The PDK used here is IHP SG13G2 with a modified .lib file: the timing, capacitance and power values were changed, while the .lef, .gds and wire RC files are unchanged. All results below are for the modified .lib, and differ from what the original PDK gives.

`src/rtl/uart_tx_arbiter.sv`:
```
// uart_tx_arbiter: round-robin, frame-locking arbiter that feeds byte streams
// from four requesters into a single UART transmitter. Each byte is handed to
// the transmitter as a held uart_tx_en pulse. The arbiter then tracks the
// transmitter's busy flag so that the next byte starts only after the current
// one has been sent.
module uart_tx_arbiter #(
  parameter int unsigned N_REQ        = 4,
  parameter int unsigned EN_HOLD      = 4,
  parameter int unsigned BUSY_TIMEOUT = 16
) (
  input  logic               clk,
  input  logic               rst_n,
  input  logic [N_REQ-1:0]   req_valid,
  input  logic [8*N_REQ-1:0] req_data,
  input  logic [N_REQ-1:0]   req_last,
  output logic [N_REQ-1:0]   req_ready,
  output logic [7:0]         uart_data,
  output logic               uart_tx_en,
  input  logic               uart_tx_busy,
  output logic [1:0]         grant_id,
  output logic               grant_lock,
  output logic               err_timeout
);

  localparam int unsigned   TW        = $clog2(BUSY_TIMEOUT) + 1;
  localparam logic [TW-1:0] TO_LAST   = TW'(BUSY_TIMEOUT - 1);
  localparam logic [3:0]    HOLD_LAST = 4'(EN_HOLD - 1);

  typedef enum logic [1:0] {
    ST_ARB       = 2'd0,
    ST_LOAD      = 2'd1,
    ST_WAIT_RISE = 2'd2,
    ST_WAIT_FALL = 2'd3
  } state_t;

  state_t          state_r, state_s;
  logic [7:0]      uart_data_r, uart_data_s;
  logic            uart_tx_en_r, uart_tx_en_s;
  logic [1:0]      grant_id_r, grant_id_s;
  logic            grant_lock_r, grant_lock_s;
  logic            err_timeout_r, err_timeout_s;
  logic            last_flag_r, last_flag_s;
  logic [1:0]      last_owner_r, last_owner_s;
  logic            busy_seen_r, busy_seen_s;
  logic [3:0]      hold_cnt_r, hold_cnt_s;
  logic [TW-1:0]   to_cnt_r, to_cnt_s;
  logic [1:0]      cand_id_s;
  logic            cand_ok_s;
  logic [N_REQ-1:0] ready_s;
  logic            xfer_s;

  // Round-robin search: first valid requester starting after last_owner.
  // Walking from the farthest offset down to the nearest lets the nearest win.
  function automatic logic [2:0] rr_pick(input logic [N_REQ-1:0] valid,
                                         input logic [1:0]       owner);
    logic [2:0] pick;
    logic [1:0] idx;
    pick = 3'b000;
    for (int k = N_REQ; k >= 1; k--) begin
      idx = owner + 2'(k);
      if (valid[idx]) begin
        pick = {1'b1, idx};
      end else begin
        pick = pick;
      end
    end
    return pick;
  endfunction

  // Candidate selection: the locked owner only, otherwise the round-robin winner.
  always_comb begin
    cand_id_s = 2'd0;
    cand_ok_s = 1'b0;
    if (grant_lock_r) begin
      cand_id_s = grant_id_r;
      cand_ok_s = req_valid[grant_id_r];
    end else begin
      {cand_ok_s, cand_id_s} = rr_pick(req_valid, last_owner_r);
    end
  end

  // Combinational ready: one-hot to the candidate, only while arbitrating.
  // Gated by rst_n so that ready is low as soon as reset is asserted.
  always_comb begin
    ready_s = {N_REQ{1'b0}};
    if (rst_n && (state_r == ST_ARB) && cand_ok_s) begin
      ready_s[cand_id_s] = 1'b1;
    end else begin
      ready_s = {N_REQ{1'b0}};
    end
  end

  assign xfer_s = |ready_s;

  // Next-state and next-register values for the byte hand-off sequence.
  always_comb begin
    state_s       = state_r;
    uart_data_s   = uart_data_r;
    uart_tx_en_s  = uart_tx_en_r;
    grant_id_s    = grant_id_r;
    grant_lock_s  = grant_lock_r;
    err_timeout_s = 1'b0;
    last_flag_s   = last_flag_r;
    last_owner_s  = last_owner_r;
    busy_seen_s   = busy_seen_r;
    hold_cnt_s    = hold_cnt_r;
    to_cnt_s      = to_cnt_r;
    case (state_r)
      ST_ARB: begin
        if (xfer_s) begin
          uart_data_s  = req_data[{cand_id_s, 3'b000} +: 8];
          uart_tx_en_s = 1'b1;
          grant_id_s   = cand_id_s;
          grant_lock_s = 1'b1;
          last_flag_s  = req_last[cand_id_s];
          busy_seen_s  = 1'b0;
          hold_cnt_s   = 4'd0;
          state_s      = ST_LOAD;
        end else begin
          uart_tx_en_s = 1'b0;
        end
      end
      ST_LOAD: begin
        busy_seen_s = busy_seen_r | uart_tx_busy;
        if (hold_cnt_r == HOLD_LAST) begin
          uart_tx_en_s = 1'b0;
          to_cnt_s     = {TW{1'b0}};
          state_s      = ST_WAIT_RISE;
        end else begin
          hold_cnt_s = hold_cnt_r + 4'd1;
        end
      end
      ST_WAIT_RISE: begin
        // A busy seen this very cycle counts, so a late rise never races the timeout.
        busy_seen_s = busy_seen_r | uart_tx_busy;
        if (busy_seen_r || uart_tx_busy) begin
          state_s = ST_WAIT_FALL;
        end else if (to_cnt_r == TO_LAST) begin
          err_timeout_s = 1'b1;
          grant_lock_s  = 1'b0;
          last_owner_s  = grant_id_r;
          state_s       = ST_ARB;
        end else begin
          to_cnt_s = to_cnt_r + TW'(1);
        end
      end
      ST_WAIT_FALL: begin
        if (!uart_tx_busy) begin
          state_s = ST_ARB;
          if (last_flag_r) begin
            grant_lock_s = 1'b0;
            last_owner_s = grant_id_r;
          end else begin
            grant_lock_s = grant_lock_r;
          end
        end else begin
          state_s = state_r;
        end
      end
      default: begin
        state_s = ST_ARB;
      end
    endcase
  end

  // State and output registers; reset leaves requester 0 first in line.
  always_ff @(posedge clk or negedge rst_n) begin
    if (!rst_n) begin
      state_r       <= ST_ARB;
      uart_data_r   <= 8'h00;
      uart_tx_en_r  <= 1'b0;
      grant_id_r    <= 2'd0;
      grant_lock_r  <= 1'b0;
      err_timeout_r <= 1'b0;
      last_flag_r   <= 1'b0;
      last_owner_r  <= 2'd3;
      busy_seen_r   <= 1'b0;
      hold_cnt_r    <= 4'd0;
      to_cnt_r      <= {TW{1'b0}};
    end else begin
      state_r       <= state_s;
      uart_data_r   <= uart_data_s;
      uart_tx_en_r  <= uart_tx_en_s;
      grant_id_r    <= grant_id_s;
      grant_lock_r  <= grant_lock_s;
      err_timeout_r <= err_timeout_s;
      last_flag_r   <= last_flag_s;
      last_owner_r  <= last_owner_s;
      busy_seen_r   <= busy_seen_s;
      hold_cnt_r    <= hold_cnt_s;
      to_cnt_r      <= to_cnt_s;
    end
  end

  assign req_ready   = ready_s;
  assign uart_data   = uart_data_r;
  assign uart_tx_en  = uart_tx_en_r;
  assign grant_id    = grant_id_r;
  assign grant_lock  = grant_lock_r;
  assign err_timeout = err_timeout_r;

endmodule

```
`config.mk`:
```
export PLATFORM = ihp-sg13g2
export DESIGN_NAME = uart_tx_arbiter
export DESIGN_NICKNAME = d
export VERILOG_FILES = /design/src/rtl/uart_tx_arbiter.sv
export SDC_FILE = /design/constraint.sdc
export NUM_CORES = 1
export LEC_CHECK = 0
export BUFFER_PORTS_ARGS = -buffer_cell sg13g2_buf_1
export CAP_MARGIN = 20
export CORE_MARGIN = 24
export CORE_UTILIZATION = 53
export CTS_BUF_LIST = sg13g2_buf_8
export DETAILED_ROUTE_END_ITERATION = 10
export GPL_TIMING_DRIVEN = 0
export HOLD_SLACK_MARGIN = 0.15
export LIB_FILES = /design/modified/sg13g2_stdcell_typ_1p20V_25C.lib
export PLACE_DENSITY = 0.87
export SETUP_SLACK_MARGIN = 0.02
export SLEW_MARGIN = 20
export SYNTH_ARGS = -nofsm -noshare
export SYNTH_HDL_FRONTEND = slang
export SYNTH_SLANG_ARGS = --single-unit
```
`constraint.sdc`:
```
create_clock -name clk -period 1.8 [get_ports clk]
set_input_delay 0.36 -clock clk [delete_from_list [all_inputs] [get_ports clk]]
set_output_delay 0.36 -clock clk [all_outputs]
set_load 0.05 [all_outputs]
```
`ihp-sg13g2_excerpts/config.mk`:
```
# Some lines of ihp-sg13g2/config.mk
# The design's config.mk overrides what is set with ?=.
export DONT_USE_CELLS += \
sg13g2_lgcp_1 \
sg13g2_sighold \
sg13g2_slgcp_1 \
sg13g2_dfrbp_2
export IO_PLACER_V ?= Metal2
export IO_PLACER_H ?= Metal3
export MIN_ROUTING_LAYER    ?= Metal2
export MAX_ROUTING_LAYER    ?= Metal5
```
`ihp-sg13g2_excerpts/tech.lef`:
```
# Some lines of ihp-sg13g2/lef/sg13g2_tech.lef
LAYER Metal2
  TYPE ROUTING ;
  DIRECTION VERTICAL ;
  PITCH 0.48 ;
  WIDTH 0.20 ;
END Metal2
LAYER Metal3
  TYPE ROUTING ;
  DIRECTION HORIZONTAL ;
  PITCH 0.42 ;
  WIDTH 0.20 ;
END Metal3
LAYER Metal4
  TYPE ROUTING ;
  DIRECTION VERTICAL ;
  PITCH 0.48 ;
  WIDTH 0.20 ;
END Metal4
LAYER Metal5
  TYPE ROUTING ;
  DIRECTION HORIZONTAL ;
  PITCH 0.42 ;
  WIDTH 0.20 ;
END Metal5
# Some lines of ihp-sg13g2/lef/sg13g2_stdcell.lef
SITE CoreSite
  CLASS CORE ;
  SIZE 0.48 BY 3.78 ;
END CoreSite
```
`ihp-sg13g2_excerpts/setRC.tcl`:
```
# Some lines of ihp-sg13g2/setRC.tcl
# Resistance in kohm and capacitance in pF, per um of wire. Final timing uses extracted values instead.
set_layer_rc -layer Metal2 -resistance 2.53519E-03 -capacitance 1.69121E-04
set_layer_rc -layer Metal3 -resistance 1.54329E-03 -capacitance 1.82832E-04
set_layer_rc -layer Metal4 -resistance 6.31424E-04 -capacitance 1.66454E-04
set_layer_rc -layer Metal5 -resistance 6.84051E-04 -capacitance 8.57431E-05
set_wire_rc -signal -resistance 2.07259E-03 -capacitance 1.73072E-04
set_wire_rc -clock -resistance 2.48603E-03 -capacitance 1.44812E-04
```
`ihp-sg13g2_excerpts/modified/cells.lib`:
```
/* modified .lib (not the original values) */
/* An excerpt, not the whole library; the values are the modified ones that the flow read. It holds,
   for a selection of cell families, the type with the most total area after synthesis. It also
   covers part of the worst setup path after synthesis. Some of that path's arcs have their delay
   table, with only the index points near the path's slews and loads. The other tables are samples,
   cut to their first index points. Everything else is left out. */
/* /design/modified/sg13g2_stdcell_typ_1p20V_25C.lib (modified) */
library (sg13g2_stdcell_typ_1p20V_25C) {
  delay_model : table_lookup;
  capacitive_load_unit (1,pf);
  leakage_power_unit : "1pW";
  time_unit : "1ns";
  voltage_unit : "1V";
  nom_voltage : 1.2;
  power_lut_template (POWER_7x7ds1) {
    variable_1 : input_transition_time;
    variable_2 : total_output_net_capacitance;
  }
  lu_table_template (TIMING_DELAY_7x7ds1) {
    variable_1 : input_net_transition;
    variable_2 : total_output_net_capacitance;
  }
  power_lut_template (passive_POWER_7x1ds1) {
    variable_1 : input_transition_time;
  }
  cell (sg13g2_a21oi_1) {
    area : 9.072;
    cell_leakage_power : 265.587;
    pin (Y) {
      direction : "output";
      function : "!((A1*A2)+B1)";
      max_capacitance : 0.3;
      timing () {
        related_pin : "A1";
        timing_sense : negative_unate;
        timing_type : combinational;
        cell_rise (TIMING_DELAY_7x7ds1) {
          index_1 ("0.0186, 0.0966");
          index_2 ("0.001, 0.0234, 0.039");
          values ( \
            "0.045972, 0.175129, 0.263361", \
            "0.0711948, 0.206939, 0.295587" \
          );
        }
      }
    }
    pin (A1) {
      direction : "input";
      capacitance : 0.00265225;
      rise_capacitance : 0.00262761;
      fall_capacitance : 0.00267689;
    }
    pin (A2) {
      direction : "input";
      capacitance : 0.00268355;
      rise_capacitance : 0.00272432;
      fall_capacitance : 0.00264278;
    }
    pin (B1) {
      direction : "input";
      capacitance : 0.0025329;
      rise_capacitance : 0.00259494;
      fall_capacitance : 0.00247086;
    }
  }
  cell (sg13g2_and2_1) {
    area : 9.072;
    cell_leakage_power : 185.774;
    pin (X) {
      direction : "output";
      function : "(A*B)";
      max_capacitance : 0.3;
      timing () {
        related_pin : "A";
        timing_sense : positive_unate;
        timing_type : combinational;
        cell_rise (TIMING_DELAY_7x7ds1) {
          index_1 ("0.0186, 0.0966");
          index_2 ("0.001, 0.0234");
          values ( \
            "0.0682864, 0.139134", \
            "0.101442, 0.173292" \
          );
        }
      }
    }
    pin (A) {
      direction : "input";
      capacitance : 0.00231373;
      rise_capacitance : 0.00231538;
      fall_capacitance : 0.00231207;
    }
    pin (B) {
      direction : "input";
      capacitance : 0.00230787;
      rise_capacitance : 0.00235644;
      fall_capacitance : 0.00225929;
    }
  }
  cell (sg13g2_buf_1) {
    area : 7.2576;
    cell_leakage_power : 196.364;
    pin (X) {
      direction : "output";
      function : "A";
      max_capacitance : 0.3;
      timing () {
        related_pin : "A";
        timing_sense : positive_unate;
        timing_type : combinational;
        cell_fall (TIMING_DELAY_7x7ds1) {
          index_1 ("0.0186, 0.0966");
          index_2 ("0.001, 0.0234, 0.039");
          values ( \
            "0.0453205, 0.0927863, 0.122786", \
            "0.0735139, 0.122237, 0.152293" \
          );
        }
      }
    }
    pin (A) {
      direction : "input";
      capacitance : 0.00205968;
      rise_capacitance : 0.00208638;
      fall_capacitance : 0.00203299;
    }
  }
  cell (sg13g2_dfrbpq_1) {
    area : 48.9888;
    cell_leakage_power : 673.881;
    pin (Q) {
      direction : "output";
      function : "IQ";
      max_capacitance : 0.3;
      timing () {
        related_pin : "CLK";
        timing_sense : non_unate;
        timing_type : rising_edge;
        cell_rise (TIMING_DELAY_7x7ds1) {
          index_1 ("0.0186, 0.0966");
          index_2 ("0.0648, 0.108");
          values ( \
            "0.50848, 0.688989", \
            "0.565715, 0.746343" \
          );
        }
      }
    }
    pin (CLK) {
      direction : "input";
      capacitance : 0.00199417;
      rise_capacitance : 0.00213793;
      fall_capacitance : 0.00182645;
      internal_power () {
        rise_power (passive_POWER_7x1ds1) {
          index_1 ("0.0186, 0.0966, 0.174");
          values ( \
            "0.00751182, 0.00724914, 0.00726709" \
          );
        }
      }
    }
    pin (D) {
      direction : "input";
      capacitance : 0.00102213;
      rise_capacitance : 0.00101486;
      fall_capacitance : 0.0010294;
    }
    pin (RESET_B) {
      direction : "input";
      capacitance : 0.0036624;
      rise_capacitance : 0.00366954;
      fall_capacitance : 0.00365643;
    }
    ff (IQ,IQN) {
      clear : "RESET_B'";
      clocked_on : "CLK";
      next_state : "D";
    }
  }
  cell (sg13g2_inv_1) {
    area : 5.4432;
    cell_leakage_power : 126.636;
    pin (Y) {
      direction : "output";
      function : "!(A)";
      max_capacitance : 0.3;
      timing () {
        related_pin : "A";
        timing_sense : negative_unate;
        timing_type : combinational;
        cell_rise (TIMING_DELAY_7x7ds1) {
          index_1 ("0.0186, 0.0966, 0.174");
          index_2 ("0.001, 0.0234");
          values ( \
            "0.0224155, 0.0925376", \
            "0.0434184, 0.138843", \
            "0.0539106, 0.175523" \
          );
        }
      }
    }
    pin (A) {
      direction : "input";
      capacitance : 0.00197854;
      rise_capacitance : 0.00201425;
      fall_capacitance : 0.00194284;
    }
  }
  cell (sg13g2_mux2_1) {
    area : 18.144;
    cell_leakage_power : 625.701;
    pin (X) {
      direction : "output";
      function : "(!S*A0)+(S*A1)";
      max_capacitance : 0.3;
      timing () {
        related_pin : "A0";
        timing_sense : positive_unate;
        timing_type : combinational;
        cell_rise (TIMING_DELAY_7x7ds1) {
          index_1 ("0.0186, 0.0966, 0.174");
          index_2 ("0.001, 0.0234");
          values ( \
            "0.0637652, 0.120764", \
            "0.0924288, 0.149696", \
            "0.111934, 0.169922" \
          );
        }
      }
      internal_power () {
        related_pin : "S";
        rise_power (POWER_7x7ds1) {
          index_1 ("0.0186, 0.0966");
          index_2 ("0.001, 0.0234");
          values ( \
            "0.00962138, 0.0100248", \
            "0.00952456, 0.00990753" \
          );
        }
      }
    }
    pin (A0) {
      direction : "input";
      capacitance : 0.00228005;
      rise_capacitance : 0.00231487;
      fall_capacitance : 0.00224523;
    }
    pin (A1) {
      direction : "input";
      capacitance : 0.00236538;
      rise_capacitance : 0.00240006;
      fall_capacitance : 0.0023307;
    }
    pin (S) {
      direction : "input";
      capacitance : 0.00414125;
      rise_capacitance : 0.0041792;
      fall_capacitance : 0.0041033;
    }
  }
  cell (sg13g2_nand2_1) {
    area : 7.2576;
    cell_leakage_power : 132.43;
    pin (Y) {
      direction : "output";
      function : "!(A*B)";
      max_capacitance : 0.3;
    }
    pin (A) {
      direction : "input";
      capacitance : 0.00219331;
      rise_capacitance : 0.00222501;
      fall_capacitance : 0.00216161;
    }
    pin (B) {
      direction : "input";
      capacitance : 0.00226337;
      rise_capacitance : 0.00235298;
      fall_capacitance : 0.00217375;
    }
  }
  cell (sg13g2_nand4_1) {
    area : 10.8864;
    pin (Y) {
      direction : "output";
      function : "!(A*B*C*D)";
      max_capacitance : 0.3;
      timing () {
        related_pin : "D";
        timing_sense : negative_unate;
        timing_type : combinational;
        cell_fall (TIMING_DELAY_7x7ds1) {
          index_1 ("0.0186, 0.0966, 0.174");
          index_2 ("0.001, 0.0234, 0.039");
          values ( \
            "0.112821, 0.35481, 0.521477", \
            "0.14796, 0.39438, 0.561537", \
            "0.17204, 0.426273, 0.594162" \
          );
        }
      }
    }
    pin (A) {
      direction : "input";
      capacitance : 0.00218198;
      rise_capacitance : 0.00220588;
      fall_capacitance : 0.00215808;
    }
    pin (B) {
      direction : "input";
      capacitance : 0.00228786;
      rise_capacitance : 0.0023613;
      fall_capacitance : 0.0022144;
    }
    pin (C) {
      direction : "input";
      capacitance : 0.00230209;
      rise_capacitance : 0.0023852;
      fall_capacitance : 0.00221899;
    }
    pin (D) {
      direction : "input";
      capacitance : 0.0022795;
      rise_capacitance : 0.00237217;
      fall_capacitance : 0.00218684;
    }
  }
  cell (sg13g2_nor3_1) {
    area : 9.072;
    cell_leakage_power : 258.629;
    pin (Y) {
      direction : "output";
      function : "!(A+B+C)";
      max_capacitance : 0.3;
      timing () {
        related_pin : "B";
        timing_sense : negative_unate;
        timing_type : combinational;
        cell_rise (TIMING_DELAY_7x7ds1) {
          index_1 ("0.0186, 0.0966");
          index_2 ("0.039, 0.0648, 0.108");
          values ( \
            "0.557493, 0.866037, 1.38293", \
            "0.597356, 0.906885, 1.4247" \
          );
        }
      }
    }
    pin (A) {
      direction : "input";
      capacitance : 0.00237867;
      rise_capacitance : 0.0023464;
      fall_capacitance : 0.00241094;
    }
    pin (B) {
      direction : "input";
      capacitance : 0.00238759;
      rise_capacitance : 0.00237999;
      fall_capacitance : 0.00239519;
    }
    pin (C) {
      direction : "input";
      capacitance : 0.00229002;
      rise_capacitance : 0.00235118;
      fall_capacitance : 0.00222886;
    }
  }
  cell (sg13g2_nor4_1) {
    area : 10.8864;
    pin (Y) {
      direction : "output";
      function : "!(A+B+C+D)";
      max_capacitance : 0.3;
      timing () {
        related_pin : "A";
        timing_sense : negative_unate;
        timing_type : combinational;
        cell_fall (TIMING_DELAY_7x7ds1) {
          index_1 ("0.3294, 0.6408, 1.263");
          index_2 ("0.001, 0.0234");
          values ( \
            "0.157801, 0.311687", \
            "0.213564, 0.427914", \
            "0.284572, 0.591713" \
          );
        }
      }
    }
    pin (A) {
      direction : "input";
      capacitance : 0.00235953;
      rise_capacitance : 0.0023324;
      fall_capacitance : 0.00238666;
    }
    pin (B) {
      direction : "input";
      capacitance : 0.00237237;
      rise_capacitance : 0.00236516;
      fall_capacitance : 0.00237957;
    }
    pin (C) {
      direction : "input";
      capacitance : 0.00234814;
      rise_capacitance : 0.00235907;
      fall_capacitance : 0.0023372;
    }
    pin (D) {
      direction : "input";
      capacitance : 0.00223775;
      rise_capacitance : 0.00231032;
      fall_capacitance : 0.00216518;
    }
  }
  cell (sg13g2_o21ai_1) {
    area : 9.072;
    cell_leakage_power : 181.095;
    pin (Y) {
      direction : "output";
      function : "!((A1+A2)*B1)";
      max_capacitance : 0.3;
      timing () {
        related_pin : "A2";
        timing_sense : negative_unate;
        timing_type : combinational;
        cell_rise (TIMING_DELAY_7x7ds1) {
          index_1 ("0.0186, 0.0966, 0.174");
          index_2 ("0.001, 0.0234, 0.039");
          values ( \
            "0.0590686, 0.218528, 0.326973", \
            "0.0887764, 0.254512, 0.363313", \
            "0.109627, 0.289663, 0.398907" \
          );
        }
      }
      internal_power () {
        related_pin : "B1";
        rise_power (POWER_7x7ds1) {
          index_1 ("0.0186, 0.0966, 0.174");
          index_2 ("0.001, 0.0234, 0.039");
          values ( \
            "0.00165709, 0.00215961, 0.00215215", \
            "0.00150703, 0.00192866, 0.00196679", \
            "0.00165211, 0.00178712, 0.00192054" \
          );
        }
      }
    }
    pin (A1) {
      direction : "input";
      capacitance : 0.00262981;
      rise_capacitance : 0.00270206;
      fall_capacitance : 0.00255756;
    }
    pin (A2) {
      direction : "input";
      capacitance : 0.00260567;
      rise_capacitance : 0.00275148;
      fall_capacitance : 0.00245985;
    }
    pin (B1) {
      direction : "input";
      capacitance : 0.00250351;
      rise_capacitance : 0.0025737;
      fall_capacitance : 0.00243332;
    }
  }
  cell (sg13g2_or2_1) {
    area : 9.072;
    cell_leakage_power : 329.749;
    pin (X) {
      direction : "output";
      function : "(A+B)";
      max_capacitance : 0.3;
      timing () {
        related_pin : "A";
        timing_sense : positive_unate;
        timing_type : combinational;
        cell_rise (TIMING_DELAY_7x7ds1) {
          index_1 ("0.0186, 0.0966, 0.174");
          index_2 ("0.001, 0.0234");
          values ( \
            "0.057494, 0.124788", \
            "0.095401, 0.163229", \
            "0.119847, 0.188561" \
          );
        }
      }
    }
    pin (A) {
      direction : "input";
      capacitance : 0.00232062;
      rise_capacitance : 0.00231174;
      fall_capacitance : 0.0023295;
    }
    pin (B) {
      direction : "input";
      capacitance : 0.00215929;
      rise_capacitance : 0.00220802;
      fall_capacitance : 0.00211055;
    }
  }
  cell (sg13g2_xnor2_1) {
    area : 14.5152;
    cell_leakage_power : 457.702;
    pin (Y) {
      direction : "output";
      function : "!(A^B)";
      max_capacitance : 0.3;
      timing () {
        related_pin : "A";
        timing_sense : non_unate;
        timing_type : combinational;
        cell_rise (TIMING_DELAY_7x7ds1) {
          index_1 ("0.0186, 0.0966");
          index_2 ("0.001, 0.0234, 0.039");
          values ( \
            "0.0630995, 0.216241, 0.320563", \
            "0.0950478, 0.253556, 0.3583" \
          );
        }
      }
    }
    pin (A) {
      direction : "input";
      capacitance : 0.00562179;
      rise_capacitance : 0.00565498;
      fall_capacitance : 0.0055886;
    }
    pin (B) {
      direction : "input";
      capacitance : 0.00508831;
      rise_capacitance : 0.00510961;
      fall_capacitance : 0.00506701;
    }
  }
}
```
# results with the modified .lib
### After elaboration in Yosys (flattened, before gate mapping)

Index checks and enable logic that the tools add are counted.

| operators by class | value |
|---|---|
| add/subtract/negate cells | 5 |
| $lt $le $gt $ge | 7 |
| equal/unequal tests | 14 |
| shift operators | 1 |
| multiplexer cells | 53 |
| bitwise operators | 1 |
| reductions and logical operators | 20 |

Operators with widths:

| operator | count |
|---|---|
| $shiftx 32x6->8 | 1 |
| $mux 2 | 10 |
| $mux 1 | 19 |
| $lt 2x3->1 const B | 6 |
| $ne 2x2->1 const B | 8 |
| $mux 5 | 3 |
| $bmux 1 s2 | 6 |
| $mux 3 | 4 |
| $mux 4 | 3 |
| $pmux 5 s2 | 1 |
| $pmux 2 s4 | 1 |
| $pmux 4 s2 | 1 |
| $reduce_and 4->1 | 2 |
| $reduce_bool 2->1 | 4 |
| $reduce_and 2->1 | 3 |
| $reduce_and 6->1 | 1 |
| $add 5x1->5 const B | 1 |
| $eq 5x4->1 const B | 1 |
| $reduce_and 5->1 | 1 |
| $add 2x2->2 const B | 2 |
| $add 4x1->4 const B | 1 |
| $eq 2x2->1 const B | 2 |
| $eq 4x2->1 const B | 1 |
| $pmux 1 s2 | 2 |
| 15 further kinds | 17 |

| storage, ports and cells | value |
|---|---|
| bits in registers | 28 |
| bits of input ports | 43 |
| output and inout port bits | 17 |
| logic and storage cells | 112 |

### Logic depth before layout (Yosys ltp)

| depth | value |
|---|---|
| depth after elaboration | 15 |
| mapped depth | 8 |
| gate-level depth less buffers | 6 |

### Least setup slack after synthesis

Ideal clock, no wire load.

| timing | value |
|---|---|
| path kind | register to output |
| from | reg grant_lock_r (netlist: grant_lock) |
| to | out req_ready[0] |
| data arrival time | 1,899 ps |
| required time | 1,440 ps |
| setup slack | -459 ps |
| stages on the path, launching flop included | 7 |
| path buffers | 2 |
| cell sequence | dfrbpq_1 nor4_1 o21ai_1 nand4_1 buf_1 buf_1 nor3_1 |

| between the ends | value |
|---|---|
| longest elaborated chain between the ends | 6 |
| elaborated cells on any way between the ends | 9 |

RTL lines:

| item | line | text |
|---|---|---|
| start, declared | 40 | `logic grant_lock_r, grant_lock_s;` |
| start signal, assigned | 185 | `grant_lock_r <= grant_lock_s;` |
| $mux 2 | 74 | `if (grant_lock_r) begin` |
| $lt 2x3->1 (implied by the code) / $ge 2x1->1 (equally long branches) | 87 | `ready_s[cand_id_s] = 1'b1;` |
| $logic_and 1x1->1 (implied by the code) | 87 |  |
| $mux 1 (implied by the code) | 87 |  |
| $demux 1 s2 | 87 |  |
| $mux 4 * | 86 | `if (rst_n && (state_r == ST_ARB) && cand_ok_s) begin` |
| end, declared | 16 | `output logic [N_REQ-1:0] req_ready,` |

Every way passes the cells marked *; elsewhere a longest branch is shown, timed or not.

### Worst setup path after layout

| timing | value |
|---|---|
| from | in req_valid[0] |
| to | out req_ready[1] |

| between the ends | value |
|---|---|
| longest elaborated chain between the ends | 12 |
| elaborated cells on any way between the ends | 23 |

RTL lines:

| item | line | text |
|---|---|---|
| start, declared | 13 | `input logic [N_REQ-1:0] req_valid,` |
| $bmux 1 s2 | 61 | `if (valid[idx]) begin` |
| $mux 1 (implied by the code) | 61 |  |
| $mux 3 (4 in series) | 61 |  |
| $mux 2 | 74 |  |
| $lt 2x3->1 (implied by the code) / $ge 2x1->1 (equally long branches) | 87 |  |
| $logic_and 1x1->1 (implied by the code) | 87 |  |
| $mux 1 (implied by the code) | 87 |  |
| $demux 1 s2 | 87 |  |
| $mux 4 * | 86 |  |

Every way passes the cells marked *; elsewhere a longest branch is shown, timed or not. The select of a mux whose other input is x is not followed.

### The excerpt's cells in the synthesized netlist

Instances and area:

| cell | count | area of all instances (sq um) |
|---|---|---|
| dfrbpq_1 | 28 | 1,371.7 |
| mux2_1 | 21 | 381.0 |
| o21ai_1 | 15 | 136.1 |
| a21oi_1 | 11 | 99.8 |
| inv_1 | 16 | 87.1 |
| nand2_1 | 11 | 79.8 |
| nor3_1 | 7 | 63.5 |
| and2_1 | 5 | 45.4 |
| buf_1 | 5 | 36.3 |
| nand4_1 | 3 | 32.7 |
| xnor2_1 | 2 | 29.0 |
| or2_1 | 3 | 27.2 |
| nor4_1 | 1 | 10.9 |
| types not in the excerpt (20) | 47 | 660.3 |
| total | 175 | 3,060.7 |

### Worst setup path after synthesis, arc by arc

Ideal clock, no wire load.

| start of the path | value |
|---|---|
| path kind | register to output |
| launch clock arrival | 0.0000 ns |

Arcs:

| cell | timing arc | edges | input transition (ns) | fanout | output load (pF) | cell delay (ns) |
|---|---|---|---|---|---|---|
| dfrbpq_1 | CLK -> Q | rise -> rise | 0.0000 | 8 | 0.0676 | 0.5067 |
| nor4_1 | A -> Y | rise -> fall | 0.4234 | 1 | 0.0025 | 0.1859 |
| o21ai_1 | A2 -> Y | fall -> rise | 0.1327 | 1 | 0.0024 | 0.1091 |
| nand4_1 | D -> Y | rise -> fall | 0.0788 | 1 | 0.0020 | 0.1512 |
| buf_1 | A -> X | fall -> fall | 0.0943 | 6 | 0.0138 | 0.1004 |
| buf_1 | A -> X | fall -> fall | 0.0457 | 10 | 0.0321 | 0.1197 |
| nor3_1 | B -> Y | fall -> rise | 0.0910 | 1 | 0.0500 | 0.7264 |

| end of the path | value |
|---|---|
| data arrival time | 1.8994 ns |
| required time | 1.4400 ns |
| setup slack | -0.4594 ns |

# results with the modified .lib
==> reports/metrics.cfg <==
[sta]
drv_fanout=0
hold_viol=0
tightest_slew_ns=0.236
drv_slew=0
hold_slack_ns=0.377
maxSlewHeadroom_pct=90.6
min_period_ns=1.71
period_share_pct=95.1
rsz0062_at_grt=true
finClkSkew_ns=0.00237
layout_setup_ws_ns=0.0876
setup_viol=0
fmax_mhz=584

[finish]
area_growth_pct=27.6
nFillCells=242
drive_gt1_share_pct=15.6
finalNonFillerCells=263
final-seq-area_mm2=0.00138
fin_nets=305
diodes=0
multi_input_area_mm2=0.00159
stdcell_area_mm2=0.00391

[global_route]
track_usage_pct=6.27
grt_max_degree=9
grt_first_pass_wirelength_mm=10.9
grt_overflow=0
grt_pass1_vias=1616
antenna_found_initial=0

[floorplan]
initial_core_util_pct=56.2
fp.dieH_um=124
fp.dieW_um=124
coreArea_mm2=0.00545
rows=19
die_area_mm2=0.0154
n_tap_cell=0
io_pins=60

[power_and_ir_drop]
peakVddDrop_mv=5.71
intPower_mw=1.48
power_leakage_nw=216
powerDensity_mw_per_mm2=614
power.share.clock_pct=10.2
power_mw=2.40
p_sw_share_pct=38.4
p_switching_uw=922
combPwrFrac_pct=52.6
p_seq_share_pct=37.2

[routing]
detail-route-antenna-nets=0
wirelength_mm=7.15
drc=0
first_iter_violations=103
wl_per_cell_um=27.2
firstDrtPassIters=4
vias=1561
routed_via_density=5.94

[cts]
cts.path.max_buffers=2
root_buffer=buf_8
clk_pin_slew_ns=0.02
htree_levels=2
clk_latency_ns=0.12
numCtsBuffers=5
cts_tree=built
cts_num_sinks=28

[setup_path]
worstSetupEndpointType=output port
start_kind=input port
critPathKind=input port to output port
cp.arrival_ns=1.35
crit_path_top_delay_cell=nor2b_2
crit_top_cell=buf_4
r2r_cells=7
max_stage_delay_ns=0.18
r2r-end=to_cnt_r[1]$_DFFE_PN0P_
crit_chain=buf_1 > nor2b_2 > a221oi_1 > a22oi_1 > buf_2 > buf_4 > inv_4 > nor2_2 > and2_1 > buf_4
cp_max_fo=8
r2r_slack_ns=0.15
cp_data_required_time_ns=1.44
timing.rr.start=state_r[0]$_DFFE_PN0P_

[synthesis]
synth_area_mm2=0.00306
synth-seq-cells=28
synthDistinctLibCells=33
syn_inst=175
yosysSeqAreaShare_pct=44.8
synth_top_cell_by_area=dfrbpq_1
ys_warn_count=1
synth_common_cells=dfrbpq_1 (28), mux2_1 (21), inv_1 (16), o21ai_1 (15)
synth_most_common_cell=dfrbpq_1
yosysTopAreaCellShare_pct=44.8
ys.flop_type=dfrbpq_1
synth_fp_nets=218
synth_area_per_cell_um2=17.5
synth_area_leaders=dfrbpq_1 (45%), mux2_1 (12%), mux4_1 (7.5%)

[worst_hold_path]
holdPathStages=2
min-delay-start=to_cnt_r[4]$_DFFE_PN0P_
worstHoldPathType=flip-flop to flip-flop
hold-path-endpoint=to_cnt_r[4]$_DFFE_PN0P_

[placement]
gp_congestion=0.597
placedCellCount=245
io_buffers=59
detailed_place_hpwl_mm=5.61
place_ws_ns=-0.238
dpl-instance-area_mm2=0.00361

[run]
cap_violations=0

[outcome]
status=completed

==> stage by stage <==
step / setup TNS [ns] / utilization (%)
after floorplan: 0 / -
after global placement: -0.645 / 64.8
after detailed placement: -0.739 / 66.3
after CTS: 0 / 69.9
after global routing: -0.00528 / 71.7
final: 0 / 71.7
==> final cells by class <==
class	count	share of cell area [%]
plain buffers	6	1.30
clock buffers	5	3.02
repair buffers	81	16.6
inverters	17	2.55
multi-input cells	123	40.7
clock inverters	3	0.418
flip-flops and latches	28	35.3
==> logic make-up after synthesis <==
family                    Yosys count  share of synthesized area [%]
and+or+nand+nor                    60                           18.6
xor gates and xnor gates            3                           1.42
buffers and inverters              24                           4.86
muxes                              27                           19.9
DFF                                28                           44.8
AOI/OAI and AO/OA                  33                           10.4
==> worst max-delay path by stage <==
| stage | from | end | slack (ns) | cells past startpoint |
|---|---|---|---|---|
| 5_1_grt | state_r[0]$_DFFE_PN0P_ | req_ready[2] | -0.005 | 8 |
| 4_1_cts | req_valid[3] | req_ready[3] | 0.01 | 11 |
| 2_1_floorplan | req_valid[0] | req_ready[3] | 0.04 | 8 |
| 6_report | req_valid[0] | req_ready[1] | 0.09 | 10 |
| 3_5_place_dp | req_valid[0] | req_ready[3] | -0.24 | 11 |
| 3_3_place_gp | rst_n | req_ready[0] | -0.18 | 6 |
==> power by group through the flow <==
| stage | sequential (mW) | clock [mW] | combinational (mW) |
|---|---|---|---|
| 5_1_grt | 0.914 | 0.275 | 1.36 |
| 6_report | 0.894 | 0.244 | 1.26 |
| 3_5_place_dp | 0.900 | 0 | 1.17 |
| 3_3_place_gp | 0.902 | 0 | 1.09 |
| 2_1_floorplan | 1.08 | 0 | 0.716 |
| 4_1_cts | 0.897 | 0.246 | 1.20 |
==> worst max-delay path, delay by kind of cell <==
kind            cells  cell delay (ns)
buf+inv             5             0.43
simple gates        3             0.36
compound gates      2             0.20
==> repair_timing <==
action | CTS | global route
setup buffers | 3 | 8
setup endpoints to repair | 4 | 4
pin swaps | 0 | 9
hold buffers | 0 | 0
gates resized for setup | 15 | 10
==> layout by cell type (no fill, tap or decap), types with 6 or more instances in the layout <==
cell and count:
nand2b_1 8, buf_2 9, mux2_1 21, mux4_1 6
nand2_1 11, buf_1 72, dfrbpq_1 23, buf_8 6
o21ai_1 15, inv_1 18, a21oi_1 11
==> layer usage <==
| layer | wire (um) | vias up | GRT usage [%] |
|---|---|---|---|
| Metal5 | 0 | - | 0 |
| Metal4 | 269 | 0 | 0.0298 |
| Metal3 | 3300 | 55 | 10.2 |
| Metal2 | 3590 | 690 | 15.5 |
| Metal1 | - | 816 | - |
==> state kept, by name, summed over array words and instances (netlist names) <==
| name | count |
|---|---|
| grant_id | 2 |
| last_flag_r | 1 |
| uart_data | 8 |
| busy_seen_r | 1 |
| err_timeout | 1 |
| last_owner_r | 2 |
| state_r | 2 |
| grant_lock | 1 |
| to_cnt_r | 5 |
| uart_tx_en | 1 |
| hold_cnt_r | 4 |
Power figures use the tool's default switching activity.
